### config.mk
export PLATFORM = ihp-sg13g2
export DESIGN_NAME = fetch_unit
export DESIGN_NICKNAME = d
export VERILOG_FILES = /design/src/rtl/cpu_pkg.sv /design/src/rtl/next_pc_calc.sv /design/src/rtl/fetch_unit.sv
export SDC_FILE = /design/constraint.sdc
export NUM_CORES = 1
export LEC_CHECK = 0
export ABC_AREA = 0
export CAP_MARGIN = 20
export CELL_PAD_IN_SITES_DETAIL_PLACEMENT = 2
export CELL_PAD_IN_SITES_GLOBAL_PLACEMENT = 2
export CORE_MARGIN = 22
export CORE_UTILIZATION = 39
export DETAILED_ROUTE_END_ITERATION = 10
export DONT_BUFFER_PORTS = 1
export GPL_TIMING_DRIVEN = 0
export PLACE_DENSITY_LB_ADDON = 0.1
export SYNTH_ARGS = -nofsm -noshare
export SYNTH_HDL_FRONTEND = slang
export SYNTH_SLANG_ARGS = --single-unit
### constraint.sdc
create_clock -name Clk -period 2.4 [get_ports Clk]
set_input_delay 0.24 -clock Clk [delete_from_list [all_inputs] [get_ports Clk]]
set_output_delay 0.24 -clock Clk [all_outputs]
set_load 0.02 [all_outputs]
### src/rtl/cpu_pkg.sv
// Shared definitions for the CPU front end: word type, NOP encoding and
// instruction field positions used by fetch and decode.
package cpu_pkg;

    typedef logic [31:0] word_t;

    // All-zero word decodes as sll $0,$0,0, a harmless no-op.
    localparam word_t NOP_INST = 32'h0000_0000;

    // Instruction field positions.
    localparam int OPCODE_HI = 31;
    localparam int OPCODE_LO = 26;
    localparam int JIDX_HI   = 25;
    localparam int JIDX_LO   = 0;
    localparam int IMM_HI    = 15;
    localparam int IMM_LO    = 0;

    // Major opcode of an instruction word.
    function automatic logic [5:0] opcode_of(input word_t inst);
        return inst[OPCODE_HI:OPCODE_LO];
    endfunction

    // Sign-extended, word-scaled branch displacement.
    function automatic word_t branch_offset(input word_t inst);
        return {{14{inst[IMM_HI]}}, inst[IMM_HI:IMM_LO], 2'b00};
    endfunction

    // Pseudo-direct jump target formed from the delay-free PC+4.
    function automatic word_t jump_target(input word_t pc4, input word_t inst);
        return {pc4[31:28], inst[JIDX_HI:JIDX_LO], 2'b00};
    endfunction

endpackage

### src/rtl/next_pc_calc.sv
// Combinational next-PC selection: sequential, jump or taken branch.
// A redirect only counts when the instruction in ID is real; jump wins
// over branch if decode raises both.
module next_pc_calc
    import cpu_pkg::*;
(
    input  logic [31:0] pc,
    input  logic [31:0] id_pc4,
    input  logic [31:0] id_inst,
    input  logic        jump,
    input  logic        branch_taken,
    input  logic        id_valid,
    output logic [31:0] next_pc,
    output logic        redir
);

    // Opcode bits are decode's business; they do not affect the target.
    logic unused_opcode;
    assign unused_opcode = ^opcode_of(id_inst);

    // Pick the next PC by redirect kind.
    always_comb begin
        next_pc = pc + 32'd4;
        redir   = id_valid & (jump | branch_taken);
        if (redir) begin
            if (jump) begin
                next_pc = jump_target(id_pc4, id_inst);
            end else begin
                next_pc = id_pc4 + branch_offset(id_inst);
            end
        end
    end

endmodule

### src/rtl/fetch_unit.sv
// Instruction fetch stage: PC register, zero-latency ROM addressing,
// IF/ID pipeline register, sticky range fault and delivered-fetch counter.
module fetch_unit
    import cpu_pkg::*;
#(
    parameter logic [31:0] RESET_PC   = 32'h0000_0000,
    parameter int          IMEM_WORDS = 32,
    parameter logic [31:0] NOP_INST   = cpu_pkg::NOP_INST
) (
    input  logic        Clk,
    input  logic        Reset,
    input  logic        Stall,
    input  logic        Jump,
    input  logic        BranchTaken,
    input  logic [31:0] Inst,
    output logic [31:0] Addr,
    output logic [31:0] ID_Inst,
    output logic [31:0] ID_PC4,
    output logic        ID_Valid,
    output logic        Fault,
    output logic [31:0] FetchCount
);

    // Byte-address bits that lie inside the ROM; anything above is a fault.
    localparam int AW = $clog2(IMEM_WORDS) + 2;

    logic [31:0] pc_q;
    logic [31:0] next_pc;
    logic        redir;
    logic        out_of_range;

    assign Addr = pc_q;

    next_pc_calc u_next_pc_calc (
        .pc           (pc_q),
        .id_pc4       (ID_PC4),
        .id_inst      (ID_Inst),
        .jump         (Jump),
        .branch_taken (BranchTaken),
        .id_valid     (ID_Valid),
        .next_pc      (next_pc),
        .redir        (redir)
    );

    // Any set bit above the ROM index range means the target is illegal.
    always_comb begin
        out_of_range = (next_pc >> AW) != 32'd0;
    end

    // PC, IF/ID, fault and counter update. Priority: reset, fault, stall,
    // then a PC load (which may itself raise the fault, redirect, or fetch).
    always_ff @(posedge Clk) begin
        if (Reset) begin
            pc_q       <= RESET_PC;
            ID_Inst    <= NOP_INST;
            ID_PC4     <= 32'd0;
            ID_Valid   <= 1'b0;
            Fault      <= 1'b0;
            FetchCount <= 32'd0;
        end else if (Fault) begin
            ID_Inst  <= NOP_INST;
            ID_PC4   <= 32'd0;
            ID_Valid <= 1'b0;
        end else if (!Stall) begin
            // The offending address is kept in the PC so it shows on Addr.
            pc_q <= next_pc;
            if (out_of_range || redir) begin
                Fault    <= out_of_range;
                ID_Inst  <= NOP_INST;
                ID_PC4   <= 32'd0;
                ID_Valid <= 1'b0;
            end else begin
                ID_Inst    <= Inst;
                ID_PC4     <= next_pc;
                ID_Valid   <= 1'b1;
                FetchCount <= FetchCount + 32'd1;
            end
        end
    end

endmodule

== Word level (Yosys, flattened, before mapping) ==
Cells that the tools add are included.

* Register bits after elaboration: 130
* Output and inout bits: 130
* Input port bits: 37

* Bitwise operators: 5
* Muxes and demuxes: 8
* Reduce and logical (&&, ||, !) cells: 5
* Add/sub/neg operators: 3

{| class="wikitable"
|+ Operators by type and width
! cell !! count
|-
| 2-to-1 mux 32 bit || 4
|-
| adder 32 x 1 -> 32 bit (second input constant) || 1
|-
| adder 32 x 3 -> 32 bit (second input constant) || 1
|-
| adder 32 bit || 1
|-
| nonzero test 32 bit || 1
|-
| 2-to-1 mux 1 bit || 4
|-
| NOT 1 bit || 3
|-
| AND reduction 3 bit || 1
|-
| AND reduction 2 bit || 1
|-
| OR reduction 2 bit || 1
|-
| bitwise AND 1 bit || 1
|-
| logical OR 1 bit || 1
|-
| bitwise OR 1 bit || 1
|}

== Longest topological paths before layout ==
Gate-level depths: netlist of run 1.

* Depth in word-level cells: 8
* Mapped depth: 16
* Depth with buffers taken out: 10

== Modules after synthesis ==
From an unflattened synthesis of run 1, not the netlist that was laid out.

* Cell total of the unflattened synthesis: 1,014
* Area total of the unflattened synthesis: 13,871.3 um^2

{| class="wikitable"
|+ By module, submodules not included
! module !! area each (um^2) !! instances !! cells an instance
|-
| fetch_unit || 9,034.2 || 1 || 536
|-
| next_pc_calc || 4,837.1 || 1 || 478
|}

== Worst setup path after synthesis of run 1 ==
No wires, ideal clock.

* Path kind: register to register
* Start point: register pc_q[6], in the netlist Addr[6]
* End point: register FetchCount[4]
* Cell stages (with the launch flop): 16
* Path buffers: 5
* Slack: 0.183 ns
* Clock period less this slack: 2.217 ns
* Arrival time: 2.091 ns
* Setup time: 0.126 ns
* Required time: 2.274 ns
* Path through: dfrbpq_1 buf_8 nand4_1 or3_1 buf_8 or2_1 buf_2 nor3_1 nor4_1 or4_1 nor4_2 nand4_1 buf_2 buf_2 or3_1 a21oi_1

* Cells in the longest elaborated chain, start to end: 6

{| class="wikitable"
|+ RTL lines
! what !! line !! source
|-
| from (decl) || fetch_unit.sv:27 || <nowiki>logic [31:0] pc_q;</nowiki>
|-
| from (signal assigned) || fetch_unit.sv:66 || <nowiki>pc_q <= next_pc;</nowiki>
|-
| adder 32 x 3 -> 32 bit || next_pc_calc.sv:23 || <nowiki>next_pc = pc + 32'd4;</nowiki>
|-
| 2-to-1 mux 32 bit || next_pc_calc.sv:25 || <nowiki>if (redir) begin</nowiki>
|-
| nonzero test 32 bit || fetch_unit.sv:47 || <nowiki>out_of_range = (next_pc >> AW) != 32'd0;</nowiki>
|-
| logical OR 1 bit || fetch_unit.sv:67 || <nowiki>if (out_of_range || redir) begin</nowiki>
|-
| NOT 1 bit (no source line) || n/a ||
|-
| AND reduction 3 bit (no source line) || n/a ||
|-
| to (signal assigned) || fetch_unit.sv:76 || <nowiki>FetchCount <= FetchCount + 32'd1;</nowiki>
|-
| to (decl) || fetch_unit.sv:21 || <nowiki>output logic [31:0] FetchCount</nowiki>
|}

No other way between the ends.
A chain may end at the register's enable or synchronous reset.

== Worst setup path after layout of run 1 ==
* Start point: register ID_PC4[3]
* End point: register FetchCount[19]

* Cells in the longest elaborated chain, start to end: 7

{| class="wikitable"
|+ RTL lines
! what !! line !! source
|-
| from (decl) || fetch_unit.sv:18 || <nowiki>output logic [31:0] ID_PC4,</nowiki>
|-
| from (signal assigned) || fetch_unit.sv:74 || <nowiki>ID_PC4 <= next_pc;</nowiki>
|-
| adder 32 bit || next_pc_calc.sv:29 || <nowiki>next_pc = id_pc4 + branch_offset(id_inst);</nowiki>
|-
| 2-to-1 mux 32 bit || next_pc_calc.sv:26 || <nowiki>if (jump) begin</nowiki>
|-
| 2-to-1 mux 32 bit || next_pc_calc.sv:25 ||
|-
| nonzero test 32 bit || fetch_unit.sv:47 ||
|-
| logical OR 1 bit || fetch_unit.sv:67 ||
|-
| NOT 1 bit (no source line) || n/a ||
|-
| AND reduction 3 bit (no source line) || n/a ||
|}

No other way between the ends.

==> results of run 1 <==
## stage by stage
stage                     instance area (um2)  power (mW)  hold WS (ps)  instances
after detailed placement                13500        4.45           354       1027
final                                   16000        7.13          41.6       1153
after floorplan                         13200        3.79           322        986
after global routing                    16000        7.42          10.1       1153
after global placement                  13200        4.32           347        986
after CTS                               15700        6.77          19.1       1151
## sequential cells by signal, indices dropped and copies added (netlist names)
signal,cells
Fault,1
ID_Valid,1
ID_PC4,7
FetchCount,32
ID_Inst,32
Addr,32
## worst min path at each step
stage / from / to / slack, ps / cells past startpoint
floorplan: ID_Inst[26] / ID_Inst[26] / 320 / 2
global placement: ID_Inst[31] / ID_Inst[31] / 350 / 2
detailed placement: ID_Inst[26] / ID_Inst[26] / 350 / 2
CTS: Inst[29] / ID_Inst[29] / 20 / 2
global route: Inst[25] / ID_Inst[25] / 10 / 2
finish: Inst[25] / ID_Inst[25] / 40 / 2
## final cells by class
class                           instances  area [um2]
Buffer                                 89         934
Clock buffer                           17         749
Clock inverter                          7        38.1
Fill cell                            2008       14700
Inverter                               54         294
Multi-Input combinational cell        605        6210
Sequential cell                       105        5170
Tie cell                              130         943
Timing Repair Buffer                  146        1640
## cells in the final DEF, fill, tap and decap left out, types with 13 or more instances in the layout
| cell type | n |
|---|---|
| o21ai_1 | 107 |
| a21oi_1 | 50 |
| inv_1 | 61 |
| nor3_1 | 15 |
| buf_16 | 26 |
| nand2_1 | 90 |
| buf_2 | 37 |
| dfrbpq_1 | 90 |
| nor2_1 | 66 |
| buf_8 | 23 |
| and2_1 | 13 |
| tiehi | 105 |
| or3_1 | 22 |
| xnor2_1 | 21 |
| nand4_1 | 15 |
| dfrbpq_2 | 15 |
| tielo | 25 |
| buf_1 | 157 |
| xor2_1 | 13 |
| nand3_1 | 38 |
| nor4_2 | 15 |
| a221oi_1 | 13 |
## metal layers
metal   global-route usage  vias to the layer above
Metal3               0.184                      193
Metal5            0.000215                        -
Metal1                   -                     3469
Metal4             0.00274                        6
Metal2               0.282                     3529
## power groups by stage
stage	Sequential, mW	Clock, mW	Combinational, mW
finish	2.96	1.57	2.60
global route	3.00	1.66	2.77
CTS	2.97	1.59	2.21
detailed placement	2.98	0	1.46
global placement	2.98	0	1.34
floorplan	2.88	0	0.913
## repair_timing
action / CTS / global route
setup buffers: 109 / 20
endpoints found under the hold margin: 0 / 0
gates resized for setup: 107 / 37
setup endpoints to repair: 76 / 88
gates cloned: 0 / 0
pin swaps: 62 / 36
## cells by family after synthesis
family / count (synthesis) / synth area share
other: 2 / 0.00119
AND/OR/NAND/NOR: 361 / 0.273
multiplexers: 11 / 0.0163
flip-flops: 105 / 0.421
buffers and inverters: 146 / 0.0896
XOR/XNOR: 34 / 0.0404
AO/OA/AOI/OAI: 199 / 0.158
==> reports/results.txt, run 1 <==
Setup_tns - -17810 ps
Area leader, netlist - dfrbpq_1
CP Data Required Time - 2580 ps
Failing checks - fanout limit, setup timing
Hpwl dp - 30000 um
Final ANT Viol Nets - 0
Die height - 221 um
Slew Limit Fails - 0
Drt pass-1 iters - 5
I/O Buffers - 0
Critical Path, Cell by Cell - a22oi_1, buf_1, o21ai_1, buf_2, buf_1, buf_1, a221oi_1, nor3_2, xor2_1, o21ai_1, buf_1, and3_2, nand4_1, buf_2, buf_8, buf_16, or3_1, a21oi_2
Sequential element share of the synthesized area - 0.421
Status - finished, violations left
Clk Latency, worst-skew pair - 300 ps
WS Path Type - flop to flop
Final worst path period share - 1.14
Crit path top cell by count - buf_1
Largest net degree at the start of global routing - 17
Tmin final - 2730 ps
Maximum fanout along the worst path - 8
CTS tree - built
I/O pin count - 167
Post-Syn Instances - 858
Synthesized cell area - 12200 um2
Vias per inst - 6.24
Die W - 221 um
Fmax - 0.367 GHz
Critical path arrival - 2900 ps
Hold crit path type - input pin to flop
Clock slew at reported path FFs - 30 ps
CP max stage delay - 300 ps
Crit end category - flop
Final setup margin - -326 ps
# rows - 46
CP delay by family, top - compound AO/OA/AOI/OAI gates
Top_reg_cell synth - dfrbpq_1
VDD IR max - 6110 uV
Metal3 WL post-DR - 18900 um
Count leader, synth - o21ai_1
Unrepaired setup endpoints after global routing - true
Reg2Reg Depth - 18
Vias in the first global route - 7457
Final GP Congestion - 0.536
Max Used Layer - Metal5
Leak - 977 nW
Routed wl Metal4 - 1360 um
Ant. Diodes - 0
Area growth, synth to finish - 30.7%
Initial antenna violation count - 0
Clk sinks - 105
DP Worst Slack - -1250 ps
Reg2reg end - FetchCount[19]
Sw Share - 0.311
Clock Skew - 2.98 ps
Total Wirelength - 42200 um
H-tree depth - 4
Yosys warns - 1
Hold Buf Count CTS - 0
Largest cells by area after synthesis - dfrbpq_1 (42%), o21ai_1 (7.9%), nand2_1 (5.6%)
Clock tree root driver cell - buf_8
Yosys top cell area share - 0.421
DR DRC count - 0
Num CTS Buffers - 17
CP endpoint - FetchCount[19]
Global-route wire length before repair - 61300 um
Core area - 30700 um2
Worst path slowest cell - a221oi_1
CTS max path bufs - 2
Final core occ - 0.520
Gr ovfl total - 0
Worst Setup Start Kind - flop
# setup viols final - 74
Layout cell share with drive strength beyond 1 - 0.137
Post-synth top cells - o21ai_1 (107), dfrbpq_1 (105), nand2_1 (94), nor2_1 (70), buf_1 (65)
Register-to-register setup slack - -330 ps
Psw - 2.22 mW
Least-Margin Pin Slew - 358 ps
Int Power - 4.91 mW
PD cells - 446 nW/um2
Max_slew headroom - 0.857
Worst r2r src - ID_PC4[3]
Nets@finish - 1185
Post-synthesis average cell area - 14.3 um2
GRT Total Usage - 0.114
Via count - 7197
Initial core utilization - 0.398
Clock Power Share - 0.220
Seq pwr share - 0.416
Die area - 48900 um2
Distinct cells, synth - 36
Comb power frac - 0.365
TAP cells - 0
Sum of routed wire segments on Metal2 - 21800 um
MaxCap Viol Count - 0
Max-fanout violation count - 1
Flops & latches, synth - 105
CP startpoint - ID_PC4[3]
Routed WL per cell - 36.6 um
WP depth - 18
Hold Vio Cnt, Final - 0
Buf/Inv on CP - 8
Drt initial violations - 368
Note: power is estimated with default switching activity, not from simulation.
==> run 2: changes to the inputs <==
- CELL_PAD_IN_SITES_DETAIL_PLACEMENT: 2 -> 1
- CELL_PAD_IN_SITES_GLOBAL_PLACEMENT: 2 -> 1
- CORE_UTILIZATION: 39 -> 48
- MAX_ROUTING_LAYER: not set -> Metal4
==> reports/results.txt, run 2 (same netlist as run 1, synthesis figures left out) <==
Gr busiest metal - Metal2 (unchanged)
Final core occ - 0.624 (was 0.520)
I/O pin count - 167 (unchanged)
I/O Buffers - 0 (unchanged)
# setup viols final - 58 (was 74)
Sw Share - 0.307 (was 0.311)
Tmin final - 2620 ps (was 2730 ps)
Max-fanout violation count - 1 (unchanged)
Psw - 2.10 mW (was 2.22 mW)
Unrepaired setup endpoints after global routing - true (unchanged)
Largest net degree at the start of global routing - 17 (unchanged)
Nets@finish - 1164 (was 1185)
Gr ovfl total - 0 (unchanged)
Layout cell share with drive strength beyond 1 - 0.131 (was 0.137)
Drt initial violations - 395 (was 368)
Cell count after placement - 1027 (unchanged)
CTS max path bufs - 2 (unchanged)
Total power - 6.86 mW (was 7.13 mW)
Least-Margin Pin Slew - 323 ps (was 358 ps)
Die area - 41500 um2 (was 48900 um2)
Initial core utilization - 0.483 (was 0.398)
Global-route wire length before repair - 52900 um (was 61300 um)
DR DRC count - 0 (unchanged)
Setup_tns - -8100 ps (was -17810 ps)
Total Wirelength - 37200 um (was 42200 um)
Area growth, synth to finish - 29.1% (was 30.7%)
Failing checks - fanout limit, setup timing (unchanged)
CP delay by family, top - simple AND/OR/NAND/NOR gates (was compound AO/OA/AOI/OAI gates)
Initial antenna violation count - 0 (unchanged)
Hpwl dp - 27800 um (was 30000 um)
Buf/Inv on CP - 7 (was 8)
GR Util Metal2 - 0.277 (was 0.282)
Crit end category - flop (unchanged)
Worst path slowest cell - dfrbpq_1 (was a221oi_1)
Vias per inst - 6.25 (was 6.24)
Most common cell after layout, fill and taps aside - buf_1 (unchanged)
Max_slew headroom - 0.871 (was 0.857)
Via count - 7077 (was 7197)
Core area - 25300 um2 (was 30700 um2)
Final worst path period share - 1.09 (was 1.14)
Hold Vio Cnt, Final - 0 (unchanged)
Maximum fanout along the worst path - 8 (unchanged)
Critical Path, Cell by Cell - and4_2, nand3_1, buf_1, buf_1, nor3_2, xnor2_1, a21oi_1, or4_1, buf_1, nor4_2, buf_2, nand4_1, buf_2, buf_8, buf_16, or3_1, a21oi_2 (was a22oi_1, buf_1, o21ai_1, buf_2, buf_1, buf_1, a221oi_1, nor3_2, xor2_1, o21ai_1, buf_1, and3_2, nand4_1, buf_2, buf_8, buf_16, or3_1, a21oi_2)
Num CTS Buffers - 17 (unchanged)
Clock Skew - 19.2 ps (was 2.98 ps)
Grt Metal4 use - 0.000642 (was 0.00274)
TAP cells - 0 (unchanged)
Fmax - 0.382 GHz (was 0.367 GHz)
CP Data Required Time - 2580 ps (about the same)
Slew Limit Fails - 0 (unchanged)
Final setup margin - -219 ps (was -326 ps)
Comb power frac - 0.342 (was 0.365)
# rows - 42 (was 46)
Status - finished, violations left (unchanged)
Seq pwr share - 0.432 (was 0.416)
Final ANT Viol Nets - 0 (unchanged)
Clk Latency, worst-skew pair - 310 ps (was 300 ps)
Clk sinks - 105 (unchanged)
GRT Total Usage - 0.158 (was 0.114)
VDD IR max - 12400 uV (was 6110 uV)
Metal3 Track Usage GR - 0.188 (was 0.184)
Die height - 204 um (was 221 um)
CTS tree - built (unchanged)
Clock slew at reported path FFs - 30 ps (about the same)
Commonest cells after routing, fill and taps aside - buf_1 (146), o21ai_1 (107), tiehi (105) (was buf_1 (157), o21ai_1 (107), tiehi (105))
WS Path Type - flop to flop (unchanged)
Crit path top cell by count - buf_1 (unchanged)
Die W - 204 um (was 221 um)
Leak - 559 nW (was 977 nW)
MaxCap Viol Count - 0 (unchanged)
Int Power - 4.76 mW (was 4.91 mW)
Drt pass-1 iters - 4 (was 5)
Hold crit path type - input pin to flop (unchanged)
Routed WL per cell - 32.8 um (was 36.6 um)
Final GP Congestion - 0.700 (was 0.536)
Clock Power Share - 0.226 (was 0.220)
CP max stage delay - 340 ps (was 300 ps)
PD cells - 435 nW/um2 (was 446 nW/um2)
Critical path arrival - 2800 ps (was 2900 ps)
Clock tree root driver cell - buf_8 (unchanged)
Ant. Diodes - 0 (unchanged)
H-tree depth - 4 (unchanged)
Fin cells - 1132 (was 1153)
Worst Setup Start Kind - flop (unchanged)
Vias in the first global route - 6960 (was 7457)
-- run 2: area by class of cell --
type / count / area (um2)
fill: 1754 / 9510
tie: 130 / 943
inverter: 54 / 294
clock inverter: 7 / 38.1
buffer: 87 / 902
sequential: 105 / 5180
multi-input combinational: 605 / 6220
timing repair buffer: 127 / 1460
clock buffer: 17 / 749
-- run 2: through the flow --
stage | setup WS (ps) | hold slack [ps] | cell area (um2)
floorplan | 183 | 322 | 13200
global placement | -462 | 347 | 13200
detailed placement | -1160 | 352 | 13500
CTS | -127 | 16.0 | 15200
global route | -326 | 7.33 | 15800
finish | -219 | 43.4 | 15800
-- run 2: power groups by stage --
stage / registers, mW / clock network, mW / logic (mW)
after floorplan: 2.88 / 0 / 0.913
after global placement: 2.97 / 0 / 1.30
after detailed placement: 2.98 / 0 / 1.41
after CTS: 2.96 / 1.57 / 2.05
after global routing: 2.99 / 1.64 / 2.50
final: 2.96 / 1.55 / 2.35
-- run 2: what timing repair did --
action | in CTS | in global routing
resized for setup | 93 | 47
hold buffers | 0 | 6
setup endpoints to repair | 73 | 79
setup buffers | 59 | 29
pin swaps | 57 | 49
cloned | 0 | 0
hold endpoints to repair | 0 | 6
-- run 2: path summary, 6_finish.rpt --
| kind | startpoint | endpoint | slack [ps] | depth (start not counted) |
|---|---|---|---|---|
| setup / recovery | Addr[15] | FetchCount[20] | -220 | 17 |
| setup reg to reg | Addr[15] | FetchCount[20] | -220 | 17 |
| hold reg to reg | ID_Inst[26] | ID_Inst[26] | 350 | 2 |
| hold / removal | Inst[25] | ID_Inst[25] | 40 | 2 |
-- run 2: per-layer routing --
metal | routed length [um] | vias up | share of wire
Metal4 | 1470 | 0 | 0.039
Metal3 | 16700 | 244 | 0.45
Metal1 | - | 3434 | -
Metal5 | 0 | - | 0
Metal2 | 19000 | 3399 | 0.51
==> run 3: changes to the inputs <==
- SKIP_LAST_GASP: not set -> 1
==> reports/results.txt, run 3 (same netlist as run 1, synthesis figures left out) <==
Hpwl dp - 27800 um (unchanged)
Global-route wire length before repair - 52800 um (was 52900 um)
Maximum fanout along the worst path - 8 (unchanged)
Largest net degree at the start of global routing - 17 (unchanged)
I/O pin count - 167 (unchanged)
Drt pass-1 iters - 4 (unchanged)
Final worst path period share - 1.10 (was 1.09)
Leak - 561 nW (was 559 nW)
Clk Latency, worst-skew pair - 310 ps (about the same)
Initial antenna violation count - 0 (unchanged)
PD cells - 436 nW/um2 (was 435 nW/um2)
Num CTS Buffers - 17 (unchanged)
CP Data Required Time - 2580 ps (about the same)
Clock slew at reported path FFs - 30 ps (about the same)
Cell Area, Placed - 13500 um2 (unchanged)
DR DRC count - 0 (unchanged)
Clock Skew - 20.5 ps (was 19.2 ps)
Status - finished, violations left (unchanged)
Area growth, synth to finish - 28.6% (was 29.1%)
CTS max path bufs - 2 (unchanged)
Clk sinks - 105 (unchanged)
Tmin final - 2630 ps (was 2620 ps)
# rows - 42 (unchanged)
CTS tree - built (unchanged)
Hold path depth - 2 (unchanged)
Register-to-register setup slack - -230 ps (was -220 ps)
Final GP Congestion - 0.700 (unchanged)
Worst Setup Start Kind - flop (unchanged)
Critical path arrival - 2810 ps (was 2800 ps)
Core area - 25300 um2 (unchanged)
Hold crit path type - input pin to flop (unchanged)
CP endpoint - FetchCount[1] (was FetchCount[20])
Total Wirelength - 37200 um (about the same)
Final setup margin - -235 ps (was -219 ps)
Failing checks - fanout limit, setup timing (unchanged)
GRT Total Usage - 0.158 (about the same)
Nets@finish - 1167 (was 1164)
Sw Share - 0.307 (about the same)
TAP cells - 0 (unchanged)
VDD IR max - 10800 uV (was 12400 uV)
DP Worst Slack - -1160 ps (unchanged)
Fin cells - 1135 (was 1132)
WS Path Type - flop to flop (unchanged)
I/O Buffers - 0 (unchanged)
Ant. Diodes - 0 (unchanged)
Clock tree root driver cell - buf_8 (unchanged)
Vias in the first global route - 6962 (was 6960)
Least-Margin Pin Slew - 323 ps (about the same)
Final ANT Viol Nets - 0 (unchanged)
Die height - 204 um (unchanged)
Cell count after placement - 1027 (unchanged)
Die W - 204 um (unchanged)
Reg2Reg Depth - 17 (unchanged)
Fmax - 0.380 GHz (was 0.382 GHz)
Fillcell total - 1758 (was 1754)
Psw - 2.10 mW (about the same)
H-tree depth - 4 (unchanged)
Final core occ - 0.621 (was 0.624)
Worst r2r src - Addr[15] (unchanged)
Initial core utilization - 0.483 (unchanged)
Layout Cell Area excl Fill - 15700 um2 (was 15800 um2)
Die area - 41500 um2 (unchanged)
Layout cell share with drive strength beyond 1 - 0.125 (was 0.131)
Hold Vio Cnt, Final - 0 (unchanged)
Via count - 7074 (was 7077)
Max-fanout violation count - 1 (unchanged)
Comb power frac - 0.342 (about the same)
Max_slew headroom - 0.871 (unchanged)
Int Power - 4.75 mW (was 4.76 mW)
Area occupied by multi-input gates - 6200 um2 (was 6220 um2)
# setup viols final - 59 (was 58)
Seq pwr share - 0.432 (about the same)
Gr ovfl total - 0 (unchanged)
Most common cell after layout, fill and taps aside - buf_1 (unchanged)
Unrepaired setup endpoints after global routing - true (unchanged)
Total power - 6.85 mW (was 6.86 mW)
Routed WL per cell - 32.8 um (about the same)
Clock Power Share - 0.227 (was 0.226)
CP startpoint - Addr[15] (unchanged)
MaxCap Viol Count - 0 (unchanged)
Reg2reg end - FetchCount[1] (was FetchCount[20])
Drt initial violations - 388 (was 395)
Sequential Area - 5180 um2 (about the same)
Vias per inst - 6.23 (was 6.25)
Slew Limit Fails - 0 (unchanged)
Crit end category - flop (unchanged)
Commonest cells after routing, fill and taps aside - buf_1 (151), o21ai_1 (107), tiehi (105) (was buf_1 (146), o21ai_1 (107), tiehi (105))
run 3: cell types whose count changed in the layout (fill, tap and decap cells not counted), sizes merged:
cell,previous run,this run
buf,225,227
dlygate4sd3,6,7
run 3: power by group through the flow:
| stage | Sequential (mW) | Clock (mW) | Combinational, mW |
|---|---|---|---|
| after detailed placement | 2.98 | 0 | 1.41 |
| after global placement | 2.97 | 0 | 1.30 |
| after floorplan | 2.88 | 0 | 0.913 |
| after global routing | 2.99 | 1.64 | 2.48 |
| final | 2.96 | 1.55 | 2.34 |
| after CTS | 2.96 | 1.57 | 2.03 |
run 3: worst min path at each step:
stage                            from     endpoint
after floorplan           ID_Inst[26]  ID_Inst[26]
after global placement    ID_Inst[26]  ID_Inst[26]
after detailed placement  ID_Inst[26]  ID_Inst[26]
after CTS                     Inst[7]   ID_Inst[7]
after global routing          Inst[6]   ID_Inst[6]
final                        Inst[25]  ID_Inst[25]
run 3: layout make-up:
type	count	share of cell area
Multi-Input combinational cell	605	0.394
Clock buffer	17	0.0477
Tie cell	130	0.0600
Clock inverter	7	0.00242
Inverter	54	0.0187
Sequential cell	105	0.330
Timing Repair Buffer	129	0.0882
Buffer	88	0.0592
run 3: metrics by stage:
step / hold WS, ps / setup TNS (ps)
after global placement: 347 / -23420
after floorplan: 322 / 0
after global routing: 18.4 / -14990
after detailed placement: 352 / -58490
after CTS: 16.0 / -3280
final: 42.6 / -7980
run 3: routing by layer:
layer | vias up | track usage | wire [um] | part of all wire
Metal1 | 3434 | - | - | -
Metal4 | 0 | 0.000642 | 1660 | 0.045
Metal2 | 3370 | 0.276 | 18800 | 0.51
Metal5 | - | - | 0 | 0
Metal3 | 270 | 0.188 | 16700 | 0.45
run 3: critical path, cell delays in order, from the launching register on:
cell	delay, ps
dfrbpq_1	340
and4_2	280
nand3_1	120
buf_1	100
buf_1	80
nor3_2	80
xnor2_1	170
a21oi_1	110
or4_1	200
buf_1	100
nor4_2	150
buf_2	140
nand4_1	110
buf_2	150
buf_8	100
buf_16	70
o21ai_1	110
a21oi_1	110
run 3: what timing repair did:
action	4_1_cts	5_1_grt
endpoints found under the setup margin	73	79
endpoints found under the hold margin	0	7
gates resized for setup	90	41
pin swaps	57	44
setup buffers	59	31
hold buffers	0	7
